## src/rtl/shift_operand_stage_pkg.sv

```systemverilog
// Shared types and helpers for the multiplier operand-preparation stage.
// Holds the skid-buffer state encoding, the operand pair, and the shift helper.
package shift_operand_pkg;

    localparam int OP_IN_W  = 16;
    localparam int OP_OUT_W = 32;

    typedef enum logic [1:0] {
        EMPTY,
        ONE,
        TWO
    } skid_state_t;

    typedef struct packed {
        logic [OP_OUT_W-1:0] a;
        logic [OP_OUT_W-1:0] b;
    } op_pair_t;

    // Logical right shift in the raw width, then zero-extend to the delivered width.
    function automatic logic [OP_OUT_W-1:0] shift_mask(
        input logic [OP_IN_W-1:0] value,
        input int unsigned        sh
    );
        logic [OP_IN_W-1:0] shifted;
        shifted = value >> sh;
        return OP_OUT_W'(shifted);
    endfunction

endpackage

```

## src/rtl/shift_operand_stage_if.sv

```systemverilog
// Operand-pair bus: upstream raw pairs in, shifted pairs out, delivered count.
// master = the side driving pairs in and accepting them out; slave = the stage.
interface shift_operand_stage_if #(
    parameter int IN_W  = 16,
    parameter int OUT_W = 32,
    parameter int CNT_W = 16
) ();

    logic             in_valid;
    logic             in_ready;
    logic [IN_W-1:0]  in_a;
    logic [IN_W-1:0]  in_b;
    logic             out_valid;
    logic             out_ready;
    logic [OUT_W-1:0] out_a;
    logic [OUT_W-1:0] out_b;
    logic [CNT_W-1:0] xfer_count;

    modport master (
        output in_valid, in_a, in_b, out_ready,
        input  in_ready, out_valid, out_a, out_b, xfer_count
    );

    modport slave (
        input  in_valid, in_a, in_b, out_ready,
        output in_ready, out_valid, out_a, out_b, xfer_count
    );

endinterface

```

## src/rtl/shift_operand_stage_skid_buffer2.sv

```systemverilog
// Generic 2-entry valid/ready register slice with a main and a skid register.
// Ready and valid decode straight from the state flop: no comb in->out paths.
module skid_buffer2
    import shift_operand_pkg::*;
#(
    parameter type T = logic [31:0]
) (
    input  logic clk,
    input  logic rst,
    input  logic in_valid,
    output logic in_ready,
    input  T     in_data,
    output logic out_valid,
    input  logic out_ready,
    output T     out_data
);

    skid_state_t state_q, state_d;
    T            main_q, main_d;
    T            skid_q, skid_d;
    logic        in_hs;
    logic        out_hs;

    assign in_ready  = (state_q != TWO);
    assign out_valid = (state_q != EMPTY);
    assign out_data  = main_q;
    assign in_hs     = in_valid && in_ready;
    assign out_hs    = out_valid && out_ready;

    // Next-state and register-load decode for the EMPTY/ONE/TWO occupancy FSM.
    always_comb begin
        state_d = state_q;
        main_d  = main_q;
        skid_d  = skid_q;
        unique case (state_q)
            EMPTY: begin
                if (in_hs) begin
                    main_d  = in_data;
                    state_d = ONE;
                end
            end
            ONE: begin
                if (in_hs && out_hs) begin
                    main_d = in_data;
                end else if (in_hs) begin
                    skid_d  = in_data;
                    state_d = TWO;
                end else if (out_hs) begin
                    state_d = EMPTY;
                end
            end
            TWO: begin
                if (out_hs) begin
                    main_d  = skid_q;
                    state_d = ONE;
                end
            end
            default: begin
                state_d = EMPTY;
            end
        endcase
    end

    // State and payload registers; reset discards anything in flight.
    always_ff @(posedge clk or posedge rst) begin
        if (rst) begin
            state_q <= EMPTY;
            main_q  <= '0;
            skid_q  <= '0;
        end else begin
            state_q <= state_d;
            main_q  <= main_d;
            skid_q  <= skid_d;
        end
    end

    // Occupancy sanity and hold-under-backpressure checks.
    always @(posedge clk) begin
        if (!rst) begin
            assert (!(out_valid && !in_ready && state_q == EMPTY));
            if (out_valid && !out_ready) begin
                assert (main_d == main_q && state_d != EMPTY);
            end
        end
    end

endmodule

```

## src/rtl/shift_operand_stage.sv

```systemverilog
// Operand-preparation stage: shift raw operand pairs, zero-extend, buffer
// them through a 2-entry skid slice, and count pairs delivered downstream.
module shift_operand_stage
    import shift_operand_pkg::*;
#(
    parameter int IN_W  = 16,
    parameter int OUT_W = 32,
    parameter int SHIFT = 1,
    parameter int CNT_W = 16
) (
    input  logic                 clk,
    input  logic                 rst,
    shift_operand_stage_if.slave bus
);

    if (OUT_W < IN_W) begin : g_bad_width
        $error("shift_operand_stage: OUT_W must be >= IN_W");
    end

    if (SHIFT < 0 || SHIFT >= IN_W) begin : g_bad_shift
        $error("shift_operand_stage: SHIFT must be in 0..IN_W-1");
    end

    typedef struct packed {
        logic [OUT_W-1:0] a;
        logic [OUT_W-1:0] b;
    } pair_t;

    pair_t            in_pair;
    pair_t            out_pair;
    logic             out_hs;
    logic [CNT_W-1:0] cnt_q, cnt_d;

    if (IN_W == OP_IN_W && OUT_W == OP_OUT_W) begin : g_pkg_shift
        // Default widths use the shared helper so the multiplier side agrees.
        always_comb begin
            in_pair.a = shift_mask(bus.in_a, SHIFT);
            in_pair.b = shift_mask(bus.in_b, SHIFT);
        end
    end else begin : g_gen_shift
        // Shift in the raw width; the cast zero-extends to OUT_W.
        always_comb begin
            in_pair.a = OUT_W'(bus.in_a >> SHIFT);
            in_pair.b = OUT_W'(bus.in_b >> SHIFT);
        end
    end

    skid_buffer2 #(
        .T (pair_t)
    ) u_skid (
        .clk       (clk),
        .rst       (rst),
        .in_valid  (bus.in_valid),
        .in_ready  (bus.in_ready),
        .in_data   (in_pair),
        .out_valid (bus.out_valid),
        .out_ready (bus.out_ready),
        .out_data  (out_pair)
    );

    assign bus.out_a      = out_pair.a;
    assign bus.out_b      = out_pair.b;
    assign out_hs         = bus.out_valid && bus.out_ready;
    assign bus.xfer_count = cnt_q;

    // Delivered-pair count, pinned at all-ones once saturated.
    always_comb begin
        cnt_d = cnt_q;
        if (out_hs && cnt_q != '1) begin
            cnt_d = cnt_q + 1'b1;
        end
    end

    // Counter register.
    always_ff @(posedge clk or posedge rst) begin
        if (rst) begin
            cnt_q <= '0;
        end else begin
            cnt_q <= cnt_d;
        end
    end

    // Bits shifted in from the top must always read as zero.
    always @(posedge clk) begin
        if (!rst) begin
            assert ((bus.out_a >> (IN_W - SHIFT)) == '0);
            assert ((bus.out_b >> (IN_W - SHIFT)) == '0);
        end
    end

endmodule

```

## src/flat_wrapper.sv

```systemverilog
// flat-port wrapper written by rule: the top's interface ports become plain ports
module shift_operand_stage_flat import shift_operand_pkg::*;
#(
    parameter int IN_W  = 16,
    parameter int OUT_W = 32,
    parameter int SHIFT = 1,
    parameter int CNT_W = 16
)
  (clk, rst, bus_in_valid, bus_in_a, bus_in_b, bus_out_ready, bus_in_ready, bus_out_valid, bus_out_a, bus_out_b, bus_xfer_count);
  shift_operand_stage_if #(.IN_W(IN_W), .OUT_W(OUT_W), .CNT_W(CNT_W)) bus_i ();
  input  logic clk;
  input  logic rst;
  input wire logic [$bits(bus_i.in_valid)-1:0] bus_in_valid;
  input wire logic [$bits(bus_i.in_a)-1:0] bus_in_a;
  input wire logic [$bits(bus_i.in_b)-1:0] bus_in_b;
  input wire logic [$bits(bus_i.out_ready)-1:0] bus_out_ready;
  output wire logic [$bits(bus_i.in_ready)-1:0] bus_in_ready;
  output wire logic [$bits(bus_i.out_valid)-1:0] bus_out_valid;
  output wire logic [$bits(bus_i.out_a)-1:0] bus_out_a;
  output wire logic [$bits(bus_i.out_b)-1:0] bus_out_b;
  output wire logic [$bits(bus_i.xfer_count)-1:0] bus_xfer_count;
  assign bus_i.in_valid = bus_in_valid;
  assign bus_i.in_a = bus_in_a;
  assign bus_i.in_b = bus_in_b;
  assign bus_i.out_ready = bus_out_ready;
  assign bus_in_ready = bus_i.in_ready;
  assign bus_out_valid = bus_i.out_valid;
  assign bus_out_a = bus_i.out_a;
  assign bus_out_b = bus_i.out_b;
  assign bus_xfer_count = bus_i.xfer_count;
  shift_operand_stage #(.IN_W(IN_W), .OUT_W(OUT_W), .SHIFT(SHIFT), .CNT_W(CNT_W)) u_core (.clk(clk), .rst(rst), .bus(bus_i));
endmodule
```

## config.mk

```make
export PLATFORM = asap7
export DESIGN_NAME = shift_operand_stage_flat
export DESIGN_NICKNAME = d
export VERILOG_FILES = /design/src/rtl/shift_operand_stage_pkg.sv /design/src/rtl/shift_operand_stage_if.sv /design/src/rtl/shift_operand_stage_skid_buffer2.sv /design/src/rtl/shift_operand_stage.sv /design/src/flat_wrapper.sv
export SDC_FILE = /design/constraint.sdc
export NUM_CORES = 1
export LEC_CHECK = 0
export BUFFER_PORTS_ARGS = -buffer_cell BUFx3_ASAP7_75t_R
export CORE_MARGIN = 1
export CORE_UTILIZATION = 45
export CORNER = WC
export DETAILED_ROUTE_END_ITERATION = 10
export PLACE_DENSITY = 0.7
export REMOVE_ABC_BUFFERS = 1
export SKIP_LAST_GASP = 1
export SLEW_MARGIN = 20
export SYNTH_ARGS = -nofsm -noshare
export SYNTH_HDL_FRONTEND = slang
export SYNTH_SLANG_ARGS = --single-unit
export TNS_END_PERCENT = 10
```

## constraint.sdc

```tcl
# times in ps, capacitances in fF
create_clock -name clk -period 1119 [get_ports clk]
set_input_delay 167.85 -clock clk [delete_from_list [all_inputs] [get_ports clk]]
set_output_delay 167.85 -clock clk [all_outputs]
set_load 5 [all_outputs]
```

==> results of run 1 <==
[cells in the mapped netlist (all sizes together)]
cell type and count:
AND2 4, OA22 1, TIEHI 1, BUF 61, NOR2 4, INV 81, TIELO 1, NAND2 34
OA211 31, OR4 8, OR2 1, NOR3 2, AND4 1, XNOR2 9, AO22 1, AND3 1
OR5 1, AOI21 2, AO21 62, OAI22 1, OA21 33, DFFASRHQN 78, OR3 12, OAI21 3
[cells by family after synthesis]
kind of cell	count (synthesis)	share of synthesized area
buffers and inverters	142	0.1411
AO/OA/AOI/OAI	134	0.2265
flip-flops	78	0.4994
AND/OR/NAND/NOR	68	0.1061
XOR/XNOR	9	0.02536
other	2	0.001477
[routing by layer]
| metal | up-vias | GRT usage | wire [um] |
|---|---|---|---|
| M5 | 0 | 0.03393 | 58 |
| M2 | 2282 | 0.1724 | 435 |
| M1 | 1538 | - | - |
| M3 | 278 | 0.1566 | 548 |
| M6 | 0 | 0 | 0 |
| M4 | 78 | 0.03400 | 122 |
| M7 | - | 0 | 0 |
[power groups by stage]
stage	Sequential, mW	Clock [mW]	Combinational (mW)
2_1_floorplan	0.108	0	0.0839
3_3_place_gp	0.108	0	0.112
3_5_place_dp	0.109	0	0.114
4_1_cts	0.107	0.0421	0.115
5_1_grt	0.109	0.0439	0.119
6_report	0.107	0.0413	0.114
[worst max-delay path, delay by kind of cell, from the launching register on]
kind                   cells  cell delay [ps]
and+or+nand+nor            1               44
buffers and inverters      3              274
DFF                        1              131
[state kept, by name, indices dropped and copies added (netlist names)]
signal and flops:
u_core.bus.xfer_count 16, u_core.u_skid.skid_q 30, u_core.u_skid.state_q 2, u_core.u_skid.out_data 30
[through the flow]
step                instance area, sq um  utilization
floorplan                          59.21            -
global placement                   69.12       0.5350
detailed placement                 69.42       0.5372
CTS                                71.11       0.5503
global route                       71.11       0.5503
finish                             71.11       0.5503
[cell type report]
type	count	area, sq um
sequential	78	29.57
tie	112	4.899
fill	693	58.10
tap	84	2.449
inverter	81	3.587
multi-input combinational	211	21.20
clock buffer	15	1.691
timing repair buffer	87	7.713
[final timing paths]
kind | startpoint | end | slack (ps) | cells past startpoint
min in group asynchronous | rst | u_core.bus.xfer_count[8] | 122 | 2
min | u_core.bus.xfer_count[15] | u_core.bus.xfer_count[15] | 86 | 1
max | u_core.u_skid.state_q[1] | bus_in_ready | 404 | 4
min reg2reg | u_core.bus.xfer_count[15] | u_core.bus.xfer_count[15] | 86 | 1
max reg2reg | u_core.u_skid.state_q[0] | u_core.u_skid.out_data[5] | 564 | 7
max in group asynchronous | rst | u_core.u_skid.out_data[41] | 783 | 3
==> results.md, run 1 <==
* Max Clk Rate at 1399 MHz
* Most frequent cells in the layout: 81 x BUFx3, 79 x INVx1, 78 x DFFASRHQNx1, 78 x TIEHIx1, 62 x AO21x1
* VDD IR max at 1077 uV
* Synthesized area at 59.21 sq um
* Diode count at 0
* Register area share after synthesis at 0.4994
* CP startpoint kind: flip-flop
* DRT Pass-1 Iters at 3
* Area Growth Syn to Fin at 20.09%
* Pint at 0.1643 mW
* First-pass GRT wire length at 1891 um
* Hold_ws at 85.97 ps
* Syn Area/Cell at 0.1367 sq um
* Num rows at 42
* Clk pwr share at 0.157
* Sequence of cells on the critical path: INVx2 > NAND2x1 > BUFx2 > BUFx3
* Post-route ant nets at 0
* P_leak at 617.9 nW
* Worst setup margin at 404.0 ps
* DP Cell Count at 653
* Commonest non-fill, non-tap cell in the layout: BUFx3
* Final WL at 1164 um
* Max stage delay on crit path at 131 ps
* Net Sw Power at 0.09788 mW
* Gate Count Post-Synth at 433
* Yosys cell types at 29
* Die area at 181.4 sq um
* Comb power frac at 0.435
* Skew-Pair Late Insertion Delay at 91 ps
* Fin. max-slew vios at 0
* Worst slew pin tran at 227.5 ps
* Vias in the first global route at 4098
* Core footprint at 129.2 sq um
* Post-cts gate resize count at 0
* 1st-iter DRT viols at 83
* Vias at 4176
* Clock sink count at 78
* Port Buf Inserts at 81
* Largest net degree at the start of global routing at 61
* Ratio of cells with drive above 1 in the final layout at 0.3099
* Number of nets in the layout at 616
* CTS Buf Count at 9
* Clk buf depth at 2
* Chip height at 13.47 um
* Fin crit share at 0.6390
* CTS tree: built
* Outcome: finished, final reports clean
* CTS clk-pin slew, worst paths at 33 ps
* DR WL/cell at 1.743 um
* Final min period at 715.0 ps
* Synth warn at 1
* Skew final at 5.295 ps
* Yosys reg bits at 78
* Max-cap violation count at 0
* Post-synth top area cell: DFFASRHQNx1
* # DRC at 0
* HPWL Detailed at 781.9 um
* Overflow after GRT at 0
* Slew margin rel. at 0.2892
* Post-CTS setup buffers at 0
* Top Ports at 118
* Setup crit end kind: output port
* Crit-path slowest cell: DFFASRHQNx1
* Top cells by area, synth: DFFASRHQNx1 50%, AO21x1 9.2%, BUFx2 6.9%
* Share of the synthesized area in the top cell type at 0.4994
* Gr usage total at 0.08036
* Final hold vios at 0
* CP Class: flip-flop to output port
* Place WS at 512.6 ps
* Non-Filler Instances at 668
* Die X at 13.47 um
* Sequential share of power at 0.408
* Final Total Pwr at 0.2628 mW
* Final setup fails at 0
* Starting density of the core at 0.4582
* GPL Wtd Cong at 0.5181
* Arrival time at the worst endpoint at 547 ps
* Cts hold-fix bufs at 0
* Crit path required time at 951 ps
* Routed vias/inst at 6.251
* RSZ-0062 raised after global routing: false
* Power density cells at 3695 nW/um^2
* Clock root buffer: BUFx4
* H-tree levels at 3
* Setup TNS at 0 ps
* Worst min path class: flip-flop to flip-flop
* Crit Path Max Fanout at 32
* Switching Fraction at 0.3725
Power figures use the tool's default switching activity.
==> inputs of run 2 (changes only) <==
--- a/config.mk
+++ b/config.mk
@@ -5,6 +5,7 @@
 export SDC_FILE = /design/constraint.sdc
 export NUM_CORES = 1
 export LEC_CHECK = 0
+export ABC_AREA = 1
 export BUFFER_PORTS_ARGS = -buffer_cell BUFx3_ASAP7_75t_R
 export CORE_MARGIN = 1
 export CORE_UTILIZATION = 45
==> constraint.sdc (replaced) <==
# times in ps, capacitances in fF
create_clock -name clk -period 675 [get_ports clk]
set_input_delay 101.25 -clock clk [delete_from_list [all_inputs] [get_ports clk]]
set_output_delay 101.25 -clock clk [all_outputs]
set_load 5 [all_outputs]
==> results.md, run 2 <==
* Outcome: finished, final reports clean
* Chip height at 13.72 um
* Register area share after synthesis at 0.4784
* Hold Crit Start: bus_in_a[6]
* Max Clk Rate at 1800 MHz
* 1st-iter DRT viols at 66
* Synth warn at 1
* Cts hold-fix bufs at 0
* Starting density of the core at 0.4564
* Max stage delay on crit path at 135 ps
* Final setup fails at 0
* Port Buf Inserts at 81
* GPL Wtd Cong at 0.5203
* Overflow after GRT at 0
* Setup crit end kind: output port
* Worst setup startpoint: u_core.u_skid.state_q[0]
* Reg2reg start: u_core.bus.xfer_count[1]
* DR WL/cell at 1.554 um
* Most frequent cells in the layout: 115 x NOR2x1, 92 x AO21x1, 81 x BUFx3
* Path depth of the worst reg2reg path at 6
* Yosys reg bits at 78
* DRT Pass-1 Iters at 2
* Vias in the first global route at 4083
* Final hold vios at 0
* Fin crit share at 0.8231
* Number of nets in the layout at 651
* H-tree levels at 3
* Ratio of cells with drive above 1 in the final layout at 0.2145
* CP startpoint kind: flip-flop
* Crit-path slowest cell: DFFASRHQNx1
* FFs w/ async S/R, synth at 1.000
* RSZ-0062 raised after global routing: false
* Crit path required time at 574 ps
* CTS tree: built
* Post-route ant nets at 0
* P_leak at 698.4 nW
* Max-cap violation count at 0
* Power density cells at 7381 nW/um^2
* Sequential share of power at 0.380
* Buffer and inverter count on the worst path at 2
* Critical path's top delay family: buffers and inverters
* HPWL Detailed at 789.9 um
* Syn Area/Cell at 0.1341 sq um
* Clock sink count at 78
* Gate Count Post-Synth at 461
* M3 usage at 0.1452
* Setup TNS at 0 ps
* Arrival time at the worst endpoint at 454 ps
* Crit Path Max Fanout at 61
* # DRC at 0
* VDD IR max at 2436 uV
* Post-CTS setup buffers at 0
* Post-synth top area cell: DFFASRHQNx1
* Worst Hold Endpoint: u_core.u_skid.skid_q[37]
* Num rows at 43
* Hold_ws at 33.90 ps
* Skew-Pair Late Insertion Delay at 92 ps
* Top Ports at 118
* Final min period at 555.6 ps
* Slew margin rel. at 0.3797
* Synthesized area at 61.81 sq um
* Worst min path class: input port to flip-flop
* Comb power frac at 0.493
* Net Sw Power at 0.2285 mW
* Switching Fraction at 0.4138
* Fin. max-slew vios at 0
* Core footprint at 135.4 sq um
* Top post-synthesis cells by count: 115 x NOR2x1, 92 x AO21x1, 78 x DFFASRHQNx1
* Die area at 188.2 sq um
* Share of the synthesized area in the top cell type at 0.4784
* CTS Buf Count at 9
* R2R Setup Slk at 222 ps
* CTS clk-pin slew, worst paths at 35 ps
* Cell depth of the worst hold path at 2
* First-pass GRT wire length at 1839 um
* Gr usage total at 0.07375
* Crit path depth at 3
* Vias at 4110
* Routed vias/inst at 5.822
* Clk buf depth at 2
* Worst slew pin tran at 198.5 ps
* Clock root buffer: BUFx4
* Area Growth Syn to Fin at 21.04%
* Skew final at 5.467 ps
* GRT busiest layer: M2
* Pint at 0.3230 mW
* R2R Path End: u_core.bus.xfer_count[13]
* Die X at 13.72 um
* Yosys cell types at 25
* Clk pwr share at 0.127
* CP Class: flip-flop to output port
* Diode count at 0
* Commonest non-fill, non-tap cell in the layout: NOR2x1
* Post-cts gate resize count at 0
* Top cells by area, synth: DFFASRHQNx1 48%, NOR2x1 16%, AO21x1 13%
* M2 Use GR at 0.1585
* Most used DFF post-synth: DFFASRHQNx1
* Final WL at 1097 um
* Sequence of cells on the critical path: NAND2x1 > BUFx6f > BUFx3
* M4 usage at 0.02643
* Largest net degree at the start of global routing at 62
* Most common cell in the netlist: NOR2x1
run 2: changes by cell type after synthesis, sizes merged, moves of 12 or more:
cell   previous run  this run
OA21             33         2
OA211            31         0
OR3              12         0
AO21             62        92
INV              81        56
NOR2              4       117
run 2: layer usage:
layer	wire length, um	vias to the layer above
M4	91	74
M1	-	1586
M7	0	-
M6	0	0
M3	536	242
M5	50	0
M2	418	2208
run 2: how the worst max path moves through the flow:
| stage | end | slack (ps) |
|---|---|---|
| finish | bus_in_ready | 119 |
| global route | bus_in_ready | 99 |
| CTS | bus_in_ready | 122 |
| detailed placement | u_core.bus.xfer_count[10] | 230 |
| global placement | bus_in_ready | 234 |
| floorplan | u_core.u_skid.out_data[0] | -373 |
run 2: kinds of logic after synthesis:
logic type	after synthesis	share of synthesized area
buffers and inverters	109	0.1038
adders and majority gates	1	0.002123
AOI/OAI and AO/OA	106	0.1595
DFF	78	0.4784
other	2	0.001415
and+or+nand+nor	154	0.2262
xor gates and xnor gates	11	0.02854
run 2: power groups by stage:
stage / clock, mW / combinational, mW / sequential, mW
floorplan: 0 / 0.223 / 0.208
global placement: 0 / 0.270 / 0.211
detailed placement: 0 / 0.273 / 0.212
CTS: 0.0724 / 0.274 / 0.210
global route: 0.0756 / 0.286 / 0.213
finish: 0.0703 / 0.272 / 0.210
run 2: through the flow:
step | area, sq um | power, mW | setup WS [ps] | cells | utilization
after floorplan | 62.75 | 0.4307 | -373.3 | 518 | -
after global placement | 73.02 | 0.4812 | 234.4 | 690 | 0.5392
after detailed placement | 73.02 | 0.4850 | 229.6 | 690 | 0.5392
after CTS | 74.81 | 0.5563 | 122.2 | 706 | 0.5524
after global routing | 74.81 | 0.5747 | 98.59 | 706 | 0.5524
final | 74.81 | 0.5522 | 119.4 | 706 | 0.5524
run 2: cell type report:
class | instances | area, sq um
clock buffer | 14 | 1.648
multi-input combinational | 272 | 25.73
fill | 760 | 60.61
timing repair buffer | 86 | 7.727
clock inverter | 2 | 0.1458
inverter | 56 | 2.581
tap | 86 | 2.508
tie | 112 | 4.899
sequential | 78 | 29.57
==> inputs of run 3 (changes only) <==
==> constraint.sdc (replaced) <==
# times in ps, capacitances in fF
create_clock -name clk -period 563 [get_ports clk]
set_input_delay 84.45 -clock clk [delete_from_list [all_inputs] [get_ports clk]]
set_output_delay 84.45 -clock clk [all_outputs]
set_load 5 [all_outputs]
==> results.md, run 3 (synthesis results as in run 2) <==
* Area Growth Syn to Fin at 21.96%
* CTS tree: built
* Crit path required time at 479 ps
* Largest net degree at the start of global routing at 62
* M3 usage at 0.1521
* Slew margin rel. at 0.3067
* Vias in the first global route at 4136
* Die area at 188.2 sq um
* # DRC at 0
* Commonest non-fill, non-tap cell in the layout: NOR2x1
* Layout Utilization at 0.5566
* Setup TNS at 0 ps
* Final hold vios at 0
* M2 Use GR at 0.1599
* Final Total Pwr at 0.6607 mW
* Crit Path Max Fanout at 61
* Clock root buffer: BUFx4
* Max-cap violation count at 0
* DP Cell Count at 694
* Chip height at 13.72 um
* 1st-iter DRT viols at 74
* Vias at 4133
* Place WS at 118.2 ps
* Hold_ws at 15.65 ps
* Max Clk Rate at 1869 MHz
* M4 usage at 0.02914
* HPWL Detailed at 831 um
* Top Ports at 118
* Final WL at 1129 um
* Clock sink count at 78
* Worst slew pin tran at 221.9 ps
* Outcome: finished, final reports clean
* Final setup fails at 0
* Fin area at 75.38 sq um
* Arrival time at the worst endpoint at 450 ps
* Clk buf depth at 2
* Skew final at 6.356 ps
* CTS Buf Count at 9
* Skew-Pair Late Insertion Delay at 92 ps
* P_leak at 706.7 nW
* CP startpoint kind: flip-flop
* DP Area at 73.66 sq um
* GRT busiest layer: M2
* GPL Wtd Cong at 0.5210
* H-tree levels at 3
* RSZ-0062 raised after global routing: false
* Post-route ant nets at 0
* Worst min path class: input port to flip-flop
* Gr usage total at 0.07639
* DRT Pass-1 Iters at 4
* Port Buf Inserts at 81
* Worst setup margin at 28.06 ps
* Fin. max-slew vios at 0
* Number of nets in the layout at 656
* Num rows at 43
* Starting density of the core at 0.4564
* Most frequent cells in the layout: 115 x NOR2x1, 92 x AO21x1, 83 x BUFx3
* First-pass GRT wire length at 1891 um
* DR WL/cell at 1.590 um
* Core footprint at 135.4 sq um
* Fin crit share at 0.9502
* Routed vias/inst at 5.821
* Diode count at 0
* Die X at 13.72 um
* Ratio of cells with drive above 1 in the final layout at 0.2196
* CTS clk-pin slew, worst paths at 37 ps
* Non-Filler Instances at 710
* Post-CTS setup buffers at 0
* CP Class: flip-flop to output port
* VDD IR max at 3295 uV
* Setup crit end kind: output port
* Power density cells at 8765 nW/um^2
* Final min period at 534.9 ps
* Overflow after GRT at 0
run 3: cell count changes in the layout (fill, tap and decap cells not counted), sizes merged:
cell / before / now
BUF: 100 / 104
run 3: what timing repair did:
| action | in CTS | in global routing |
|---|---|---|
| hold endpoints to repair | 4 | 0 |
| resized for setup | 0 | 0 |
| hold buffers | 1 | 0 |
run 3: area by class of cell:
type,instances,area (sq um)
tap,86,2.508
multi-input combinational,272,25.73
inverter,56,2.581
clock buffer,13,1.473
sequential,78,29.57
timing repair buffer,91,8.442
fill,780,60.04
clock inverter,2,0.1750
tie,112,4.899
run 3: worst paths after layout:
| kind | slack [ps] | end | cells past startpoint | startpoint |
|---|---|---|---|---|
| max | 28 | bus_in_ready | 3 | u_core.u_skid.state_q[0] |
| min | 16 | u_core.u_skid.skid_q[39] | 2 | bus_in_a[8] |
| max reg2reg | 116 | u_core.bus.xfer_count[10] | 6 | u_core.bus.xfer_count[6] |
| min reg2reg | 104 | u_core.bus.xfer_count[1] | 1 | u_core.bus.xfer_count[1] |
| max in group asynchronous | 386 | u_core.u_skid.out_data[35] | 6 | rst |
| min in group asynchronous | 18 | u_core.u_skid.skid_q[46] | 3 | rst |
run 3: critical path, stage by stage, from the launching register on:
cell and delay (ps):
DFFASRHQNx1 134, NAND2x1 54, BUFx6f 83, BUFx3 67
run 3: where the power goes:
part	switching [mW]	total, mW	internal [mW]
Sequential	0.0481	0.251	0.203
Combinational	0.185	0.328	0.143
Clock	0.0435	0.0819	0.0383
run 3: layer usage:
metal / up-vias / wire length, um
M5: 0 / 56
M3: 216 / 553
M2: 2252 / 422
M1: 1595 / -
M4: 70 / 97
M7: - / 0
M6: 0 / 0
